## src/rtl/cpu_rmw_sequencer_if.sv

```systemverilog
// Memory bus between the read-modify-write sequencer (master) and memory (slave).
// Read data returns one cycle after the read strobe.
interface cpu_rmw_sequencer_if #(
  parameter int ADDR_W = 16
);
  logic [ADDR_W-1:0] mem_addr;
  logic              mem_rd;
  logic              mem_wr;
  logic [7:0]        mem_wdata;
  logic [7:0]        mem_rdata;

  modport master (
    output mem_addr,
    output mem_rd,
    output mem_wr,
    output mem_wdata,
    input  mem_rdata
  );

  modport slave (
    input  mem_addr,
    input  mem_rd,
    input  mem_wr,
    input  mem_wdata,
    output mem_rdata
  );
endinterface

```

## src/rtl/cpu_rmw_sequencer.sv

```systemverilog
// 6502 read-modify-write sequencer: read operand, run the ALU, optional dummy write of the
// original value, write the result back, then hand N/Z/C to the status register.
module cpu_rmw_sequencer #(
  parameter int ADDR_W      = 16,
  parameter bit DUMMY_WRITE = 1'b1
) (
  input  logic              clk,
  input  logic              rst_n,

  input  logic              start,
  input  logic [ADDR_W-1:0] start_addr,
  input  logic [3:0]        start_op,
  input  logic              start_cin,
  output logic              busy,
  output logic              done,
  output logic              err,

  cpu_rmw_sequencer_if.master bus,

  output logic [7:0]        alu_a,
  output logic [3:0]        alu_op,
  output logic              alu_cin,
  input  logic [7:0]        alu_result,
  input  logic              alu_carry,
  input  logic              alu_neg,
  input  logic              alu_zero,

  output logic              flag_nz_we,
  output logic              flag_c_we,
  output logic              flag_n,
  output logic              flag_z,
  output logic              flag_c
);

  localparam logic [3:0] OP_ASL = 4'h5;
  localparam logic [3:0] OP_DEC = 4'hA;
  localparam logic [3:0] OP_INC = 4'h9;

  typedef enum logic [2:0] {
    S_IDLE,
    S_READ,
    S_LATCH,
    S_DUMMY,
    S_WRITE,
    S_DONE,
    S_REJ
  } state_t;

  state_t            state_q, state_d;
  logic [ADDR_W-1:0] addr_q;
  logic [3:0]        op_q;
  logic              cin_q;
  logic [7:0]        operand_q;
  logic [7:0]        result_q;
  logic              flag_n_q, flag_z_q, flag_c_q;

  logic              op_legal;
  logic              op_incdec;
  logic              accept;

  assign op_legal  = (start_op >= OP_ASL) && (start_op <= OP_DEC);
  assign op_incdec = (op_q == OP_INC) || (op_q == OP_DEC);
  assign accept    = (state_q == S_IDLE) && start && op_legal;

  // Next-state logic.
  // NOTE: every always_comb output gets a default first so no path leaves it unassigned,
  // which is what keeps synthesis from inferring a latch.
  always_comb begin
    state_d = state_q;
    unique case (state_q)
      S_IDLE:  if (start) state_d = op_legal ? S_READ : S_REJ;
      S_READ:  state_d = S_LATCH;
      S_LATCH: state_d = DUMMY_WRITE ? S_DUMMY : S_WRITE;
      S_DUMMY: state_d = S_WRITE;
      S_WRITE: state_d = S_DONE;
      S_DONE:  state_d = S_IDLE;
      S_REJ:   state_d = S_IDLE;
      default: state_d = S_IDLE;
    endcase
  end

  // NOTE: all state below uses non-blocking assignments so every register samples the
  // pre-edge values of the others, independent of statement order.
  // NOTE: the reset clears every datapath register too, since operand/result/flags are
  // visible on outputs and must read 0 after reset.
  always_ff @(posedge clk) begin
    if (!rst_n) begin
      state_q   <= S_IDLE;
      addr_q    <= '0;
      op_q      <= '0;
      cin_q     <= 1'b0;
      operand_q <= '0;
      result_q  <= '0;
      flag_n_q  <= 1'b0;
      flag_z_q  <= 1'b0;
      flag_c_q  <= 1'b0;
    end else begin
      state_q <= state_d;
      if (accept) begin
        addr_q <= start_addr;
        op_q   <= start_op;
        cin_q  <= start_cin;
      end
      // Read data and the ALU response to it are both captured at the end of LATCH.
      if (state_q == S_LATCH) begin
        operand_q <= bus.mem_rdata;
        result_q  <= alu_result;
        flag_n_q  <= alu_neg;
        flag_z_q  <= alu_zero;
        flag_c_q  <= alu_carry;
      end
    end
  end

  // During LATCH the operand register is not yet loaded, so the ALU sees the bus directly;
  // this path feeds only the ALU, never the bus or handshake outputs.
  assign alu_a   = (state_q == S_LATCH) ? bus.mem_rdata : operand_q;
  assign alu_op  = op_q;
  assign alu_cin = cin_q;

  assign flag_n  = flag_n_q;
  assign flag_z  = flag_z_q;
  assign flag_c  = flag_c_q;

  // Bus and handshake outputs decode from registers only.
  always_comb begin
    bus.mem_addr  = '0;
    bus.mem_rd    = 1'b0;
    bus.mem_wr    = 1'b0;
    bus.mem_wdata = '0;
    busy          = (state_q != S_IDLE);
    done          = 1'b0;
    err           = 1'b0;
    flag_nz_we    = 1'b0;
    flag_c_we     = 1'b0;
    unique case (state_q)
      S_READ: begin
        bus.mem_addr = addr_q;
        bus.mem_rd   = 1'b1;
      end
      S_LATCH: bus.mem_addr = addr_q;
      S_DUMMY: begin
        bus.mem_addr  = addr_q;
        bus.mem_wr    = 1'b1;
        bus.mem_wdata = operand_q;
      end
      S_WRITE: begin
        bus.mem_addr  = addr_q;
        bus.mem_wr    = 1'b1;
        bus.mem_wdata = result_q;
      end
      S_DONE: begin
        done       = 1'b1;
        flag_nz_we = 1'b1;
        flag_c_we  = !op_incdec;
      end
      S_REJ:   err = 1'b1;
      default: ;
    endcase
  end

endmodule

```

## src/flat_wrapper.sv

```systemverilog
// flat-port wrapper written by rule: the top's interface ports become plain ports
module cpu_rmw_sequencer_flat 
#(
  parameter int ADDR_W      = 16,
  parameter bit DUMMY_WRITE = 1'b1
)
  (clk, rst_n, start, start_addr, start_op, start_cin, busy, done, err, alu_a, alu_op, alu_cin, alu_result, alu_carry, alu_neg, alu_zero, flag_nz_we, flag_c_we, flag_n, flag_z, flag_c, bus_mem_addr, bus_mem_rd, bus_mem_wr, bus_mem_wdata, bus_mem_rdata);
  cpu_rmw_sequencer_if #(.ADDR_W(ADDR_W)) bus_i ();
  input  logic clk;
  input  logic rst_n;
  input  logic start;
  input  logic [ADDR_W-1:0] start_addr;
  input  logic [3:0] start_op;
  input  logic start_cin;
  output logic busy;
  output logic done;
  output logic err;
  output logic [7:0] alu_a;
  output logic [3:0] alu_op;
  output logic alu_cin;
  input  logic [7:0] alu_result;
  input  logic alu_carry;
  input  logic alu_neg;
  input  logic alu_zero;
  output logic flag_nz_we;
  output logic flag_c_we;
  output logic flag_n;
  output logic flag_z;
  output logic flag_c;
  output wire logic [$bits(bus_i.mem_addr)-1:0] bus_mem_addr;
  output wire logic [$bits(bus_i.mem_rd)-1:0] bus_mem_rd;
  output wire logic [$bits(bus_i.mem_wr)-1:0] bus_mem_wr;
  output wire logic [$bits(bus_i.mem_wdata)-1:0] bus_mem_wdata;
  input wire logic [$bits(bus_i.mem_rdata)-1:0] bus_mem_rdata;
  assign bus_mem_addr = bus_i.mem_addr;
  assign bus_mem_rd = bus_i.mem_rd;
  assign bus_mem_wr = bus_i.mem_wr;
  assign bus_mem_wdata = bus_i.mem_wdata;
  assign bus_i.mem_rdata = bus_mem_rdata;
  cpu_rmw_sequencer #(.ADDR_W(ADDR_W), .DUMMY_WRITE(DUMMY_WRITE)) u_core (.clk(clk), .rst_n(rst_n), .start(start), .start_addr(start_addr), .start_op(start_op), .start_cin(start_cin), .busy(busy), .done(done), .err(err), .bus(bus_i), .alu_a(alu_a), .alu_op(alu_op), .alu_cin(alu_cin), .alu_result(alu_result), .alu_carry(alu_carry), .alu_neg(alu_neg), .alu_zero(alu_zero), .flag_nz_we(flag_nz_we), .flag_c_we(flag_c_we), .flag_n(flag_n), .flag_z(flag_z), .flag_c(flag_c));
endmodule
```

## config.mk

```make
export PLATFORM = ihp-sg13g2
export DESIGN_NAME = cpu_rmw_sequencer_flat
export DESIGN_NICKNAME = d
export VERILOG_FILES = /design/src/rtl/cpu_rmw_sequencer_if.sv /design/src/rtl/cpu_rmw_sequencer.sv /design/src/flat_wrapper.sv
export SDC_FILE = /design/constraint.sdc
export NUM_CORES = 1
export LEC_CHECK = 0
export BUFFER_PORTS_ARGS = -buffer_cell sg13g2_buf_2
export CORE_MARGIN = 17
export CORE_UTILIZATION = 30
export DETAILED_ROUTE_END_ITERATION = 6
export MAX_ROUTING_LAYER = Metal4
export PLACE_DENSITY = 0.6
export RECOVER_POWER = 25
export SYNTH_ARGS = -nofsm -noshare
export SYNTH_HDL_FRONTEND = slang
export SYNTH_SLANG_ARGS = --single-unit
```

## constraint.sdc

```tcl
create_clock -name clk -period 1.25 [get_ports clk]
set_input_delay 0.0625 -clock clk [delete_from_list [all_inputs] [get_ports clk]]
set_output_delay 0.0625 -clock clk [all_outputs]
set_load 0.02 [all_outputs]
```

==> Yosys cells after proc, flatten, opt, wreduce, memory -nomap -nowiden <==
Index checks and enable logic that the tools add are counted.
W data, S select, Z words.
{ "classes": {"n_lt_le_gt_ge": 2, "eq_ne": 9, "mux": 11, "reduce_logical": 9} }
{ "op_table": {"columns": ["op", "n"], "rows": [
  ["$mux W16", 1],
  ["$pmux W8 S2", 1],
  ["$pmux W3 S5", 1],
  ["$eq A3 B3 Y1 const B", 3],
  ["$eq A4 B4 Y1 const B", 2],
  ["$mux W8", 1],
  ["$eq A3 B2 Y1 const B", 2],
  ["$mux W3", 2],
  ["$mux W1", 5],
  ["$ge A4 B3 Y1 const B", 1],
  ["$le A4 B4 Y1 const B", 1],
  ["$reduce_or A4 Y1", 1],
  ["$eq A3 B1 Y1 const B", 1],
  ["$logic_and A1 B1 Y1", 3],
  ["$logic_not A3 Y1", 1],
  ["$reduce_bool A3 Y1", 1],
  ["$ne A2 B2 Y1 const B", 1],
  ["$reduce_or A2 Y1", 1],
  ["$logic_not A1 Y1", 1],
  ["$logic_or A1 B1 Y1", 1]
]} }
{ "word_totals": {"register_bits": 43, "in_bits": 43, "output_inout_bits": 47} }

==> Longest topological paths before layout <==
{ "logic_depth": {"word_depth": 5, "ltp_mapped": 6} }

==> Least setup slack after synthesis <==
OpenSTA, ideal clock, no wires.
{ "synth_timing": {"path_type": "register to register", "startpoint": "reg u_core.state_q[0]", "endpoint": "reg u_core.op_q[2] (netlist: u_core.alu_op[2])", "setup_ns": 0.122, "t_arrival_ns": 0.913, "setup_slack_ns": 0.216, "stages_incl_launch_ff": 6, "path_buffers": 1, "synth_period_minus_slack_ns": 1.034, "cell_sequence": "dfrbpq_1 nor2_2 nand2b_2 nor3_2 buf_8 mux2_1"} }
{ "synth_via": {"elab_chain_cells": 3} }
{ "synth_rtl": {"columns": ["element", "line", "source"], "rows": [
  ["start, declared", "cpu_rmw_sequencer.sv:49", "state_t state_q, state_d;"],
  ["start signal, assigned", "cpu_rmw_sequencer.sv:98", "state_q <= state_d;"],
  ["$logic_not A3 Y1", "cpu_rmw_sequencer.sv:63", "assign accept = (state_q == S_IDLE) && start && op_legal;"],
  ["$logic_and A1 B1 Y1 (2 in a row)", "cpu_rmw_sequencer.sv:63", null],
  ["end signal, assigned", "cpu_rmw_sequencer.sv:101", "op_q <= start_op;"],
  ["end, declared", "cpu_rmw_sequencer.sv:51", "logic [3:0] op_q;"]
]} }
No other way between the ends.
A chain may end at the register's enable or synchronous reset.

==> Worst setup path in the final report <==
{ "layout_timing": {"startpoint": "reg u_core.state_q[1]", "endpoint": "out alu_a[4]"} }
{ "layout_via": {"elab_chain_cells": 2} }
{ "layout_rtl": {"columns": ["element", "line", "source"], "rows": [
  ["$eq A3 B2 Y1", "cpu_rmw_sequencer.sv:117", "assign alu_a = (state_q == S_LATCH) ? bus.mem_rdata : operand_q;"],
  ["$mux W8", "cpu_rmw_sequencer.sv:117", null],
  ["end, declared", "flat_wrapper.sv:18", "output logic [7:0] alu_a;"]
]} }
No other way between the ends.

==> flow_summary.rst <==
.. list-table::
   :header-rows: 1

   * - Metric
     - Value
   * - H-tree depth
     - 3
   * - CP arrival
     - 1.10 ns
   * - Routed len/inst
     - 21.69 um
   * - Biggest cell delay along the critical path
     - 0.21 ns
   * - Top achievable clock speed
     - 0.8623 GHz
   * - Total Die Area
     - approximately 23000 um^2
   * - Number of CTS-inserted buffers
     - 9
   * - Max-slew headroom
     - 89.33%
   * - Power density normalized to cell area
     - 610.9 nW/um^2
   * - Remaining routing DRC violations
     - 0
   * - Actual transition at the worst max-transition pin
     - 0.2676 ns
   * - Startpoint types
     - flop
   * - Average instance area after synthesis
     - 18.41 um^2
   * - Slowest-stage cell, CP
     - sg13g2_dfrbpq_2
   * - Area of the core
     - 13340 um^2
   * - Total power
     - ~3.4 mW
   * - Final cell utilization of the core
     - 41.93%
   * - Pin count of the biggest net entering global routing
     - 9
   * - Layout cell share with drive strength beyond 1
     - 27.88%
   * - Clock-pin slew on the worst setup and hold paths
     - 0.05 ns
   * - Number of unique standard cell types used by synthesis
     - 26
   * - Cell family with the largest share of critical-path delay
     - buffers and inverters
   * - Sequence of cells on the critical path
     - inv_1 > nor3_2 > buf_2 > buf_4 > mux2_1 > buf_2
   * - Final worst-path setup slack
     - between 0.09 and 0.1 ns
   * - Worst-case vdd ir drop
     - 6.583 mV
   * - Count of yosys warnings during synthesis
     - 1
   * - Most frequent cells after synthesis
     - 79 x sg13g2_and2_1, 43 x sg13g2_dfrbpq_1, 39 x sg13g2_mux2_1, 9 x sg13g2_inv_1
   * - Via count of the first global-routing pass
     - approximately 2100
   * - Die height
     - between 150 and 200 um
   * - Width of the die
     - around 150 um
   * - Cell with the most instances after synthesis
     - sg13g2_and2_1
   * - Dpl ws
     - 0.1213 ns
   * - Port Buf Inserts
     - 89
   * - Top cells by area, synth
     - sg13g2_dfrbpq_1 50%, sg13g2_and2_1 17%, sg13g2_mux2_1 17%
   * - Iteration count of the initial detailed-routing pass
     - 2
   * - Initial DRC Count
     - 27
   * - I/O Pins
     - 90
   * - Critical setup path kind
     - reg -> out
   * - Wire length of the first global-routing pass
     - between 10000 and 15000 um
   * - Site row count
     - 30
   * - CTS Root Buffer Type
     - sg13g2_buf_4
   * - Maximum fanout count along the critical path
     - 4
   * - Maximum buffer depth of the clock tree
     - 2
   * - CTS Hold Buffers Added
     - 0
   * - Element type at the critical path end
     - primary output
   * - Latest clock arrival within the worst-skew pair
     - 0.23 ns
   * - Ant diodes
     - 0
   * - Max Cap Violations
     - 0
   * - Synthesis-stage register bit count
     - 43
   * - Post-layout nets
     - 431
   * - Count of vias placed by the detailed router
     - 1832
   * - Final Setup Violations
     - 0
   * - Worst min-delay path class
     - in -> reg
   * - Overall overflow remaining after global route
     - 0
   * - Final clock period utilization by the worst path
     - 92.78%
   * - Starting utilization of the core area
     - 31.33%
   * - Last weighted congestion value of the routability-driven placer
     - 0.7078
   * - GR Util All Layers
     - 7.083%
   * - Largest clock skew in the final design
     - ~0.0031 ns
   * - Most frequently used flop master after synthesis
     - sg13g2_dfrbpq_1
   * - Area leader, netlist
     - sg13g2_dfrbpq_1
   * - Vias per cell
     - 4.685
   * - Routed Antenna Nets
     - 0
   * - Outcome
     - finished clean
   * - Number of buffer and inverter stages on the critical path
     - 4
   * - Required arrival time at the worst endpoint
     - 1.19 ns
   * - Cell occurring most often along the worst timing path
     - sg13g2_buf_2
   * - Top cell type's share of synthesized area
     - 50.42%
   * - Initial antenna violation count
     - 0
   * - Cell area after technology mapping
     - 4179 um^2
   * - Layout Area Growth over Synthesis
     - 33.83%
   * - Tap cell count
     - 0
   * - Final hold violation count
     - 0
   * - Number of max-fanout violations in the final report
     - 0
   * - Wire length after detailed routing
     - 8481 um
   * - Number of clock sinks
     - 43
   * - Share of the yosys chip area belonging to registers
     - about 50%
   * - Final slew viol count
     - 0
   * - TritonCTS clock tree
     - done
   * - Instance count of the mapped netlist
     - about 230
   * - Leakage
     - 507.8 nW
   * - HPWL after detailed placement
     - slightly below 7000 um
   * - Final min period
     - 1.160 ns
-- cell families (layout without fill, tap and decap cells) --
kind of cell	Yosys count	in the layout	share of synthesized area, %
simple gates	105	105	22.97
flops	43	43	50.42
mux	40	40	17.41
buf+inv	24	146	5.385
compound gates	12	12	2.946
xor+xnor	2	2	0.6948
other cells	1	43	0.1737
-- layout make-up --
type	count	area, um^2
clock buffers	9	130.6
clock inverters	5	27.22
fillers	853	7744
inverters	9	48.99
multi-input cells	159	1847
flip-flops and latches	43	2110
tie cells	43	312.1
repair buffers	123	1116
-- report_power, final --
group,switching (mW),total (mW),internal [mW]
logic,0.355,0.746,0.391
clock network,0.328,0.605,0.277
registers,0.0483,2.07,2.02
-- worst register-to-register path, stage delays in order, from the launching register on --
cell             delay, ns
sg13g2_dfrbpq_2       0.21
sg13g2_nor2_2         0.08
sg13g2_buf_1          0.09
sg13g2_nand2b_2       0.05
sg13g2_nor3_2         0.24
sg13g2_buf_1          0.18
sg13g2_mux2_1         0.18
-- state kept, by name, indices dropped and copies added, names as in the netlist --
| register | cells |
|---|---|
| u_core.flag_c | 1 |
| u_core.addr_q | 16 |
| u_core.operand_q | 8 |
| u_core.flag_z | 1 |
| u_core.flag_n | 1 |
| u_core.alu_op | 4 |
| u_core.alu_cin | 1 |
| u_core.result_q | 8 |
| u_core.state_q | 3 |
-- metal layers --
metal / vias up / wire length (um) / global-route usage [%]
Metal1: 1052 / - / -
Metal2: 776 / 4026 / 10.86
Metal3: 4 / 4422 / 9.588
Metal4: 0 / 31 / 0
Metal5: - / 0 / -
-- what timing repair did --
item                                    in CTS  in global routing
pin swaps                                    1                  2
endpoints found under the hold margin        0                  0
gates cloned                                 0                  0
endpoints found under the setup margin      17                 32
setup buffers                                3                  5
resized for setup                            2                  9
-- worst paths after layout --
| kind | from | end | slack [ns] | cells past startpoint |
|---|---|---|---|---|
| min reg2reg | u_core.state_q[0] | u_core.state_q[0] | 0.37 | 2 |
| min | start | u_core.state_q[0] | 0.03 | 3 |
| max | u_core.state_q[1] | alu_a[4] | 0.09 | 6 |
| max reg2reg | u_core.state_q[0] | u_core.addr_q[7] | 0.10 | 6 |
-- through the flow --
stage,instance area (um^2),hold WS [ns],instances,setup TNS (ns)
final,5592,0.02913,391,0
after global routing,5592,0.03710,391,-0.004007
after CTS,5534,0.02137,386,0
after detailed placement,5345,0.2760,369,0
after global placement,5345,0.2843,369,0
after floorplan,4483,0.1676,269,0
-- placed cells by master (no fill, tap or decap), types with 3 or more instances in the layout --
| cell type | instances |
|---|---|
| sg13g2_buf_1 | 30 |
| sg13g2_nand2_1 | 7 |
| sg13g2_buf_4 | 11 |
| sg13g2_nor2b_1 | 5 |
| sg13g2_nand3b_1 | 3 |
| sg13g2_nor2_1 | 3 |
| sg13g2_dfrbpq_1 | 41 |
| sg13g2_and2_1 | 79 |
| sg13g2_tiehi | 43 |
| sg13g2_mux2_1 | 39 |
| sg13g2_inv_1 | 14 |
| sg13g2_a22oi_1 | 8 |
| sg13g2_buf_2 | 88 |
| sg13g2_buf_8 | 3 |
(Power assumes the default switching activity.)
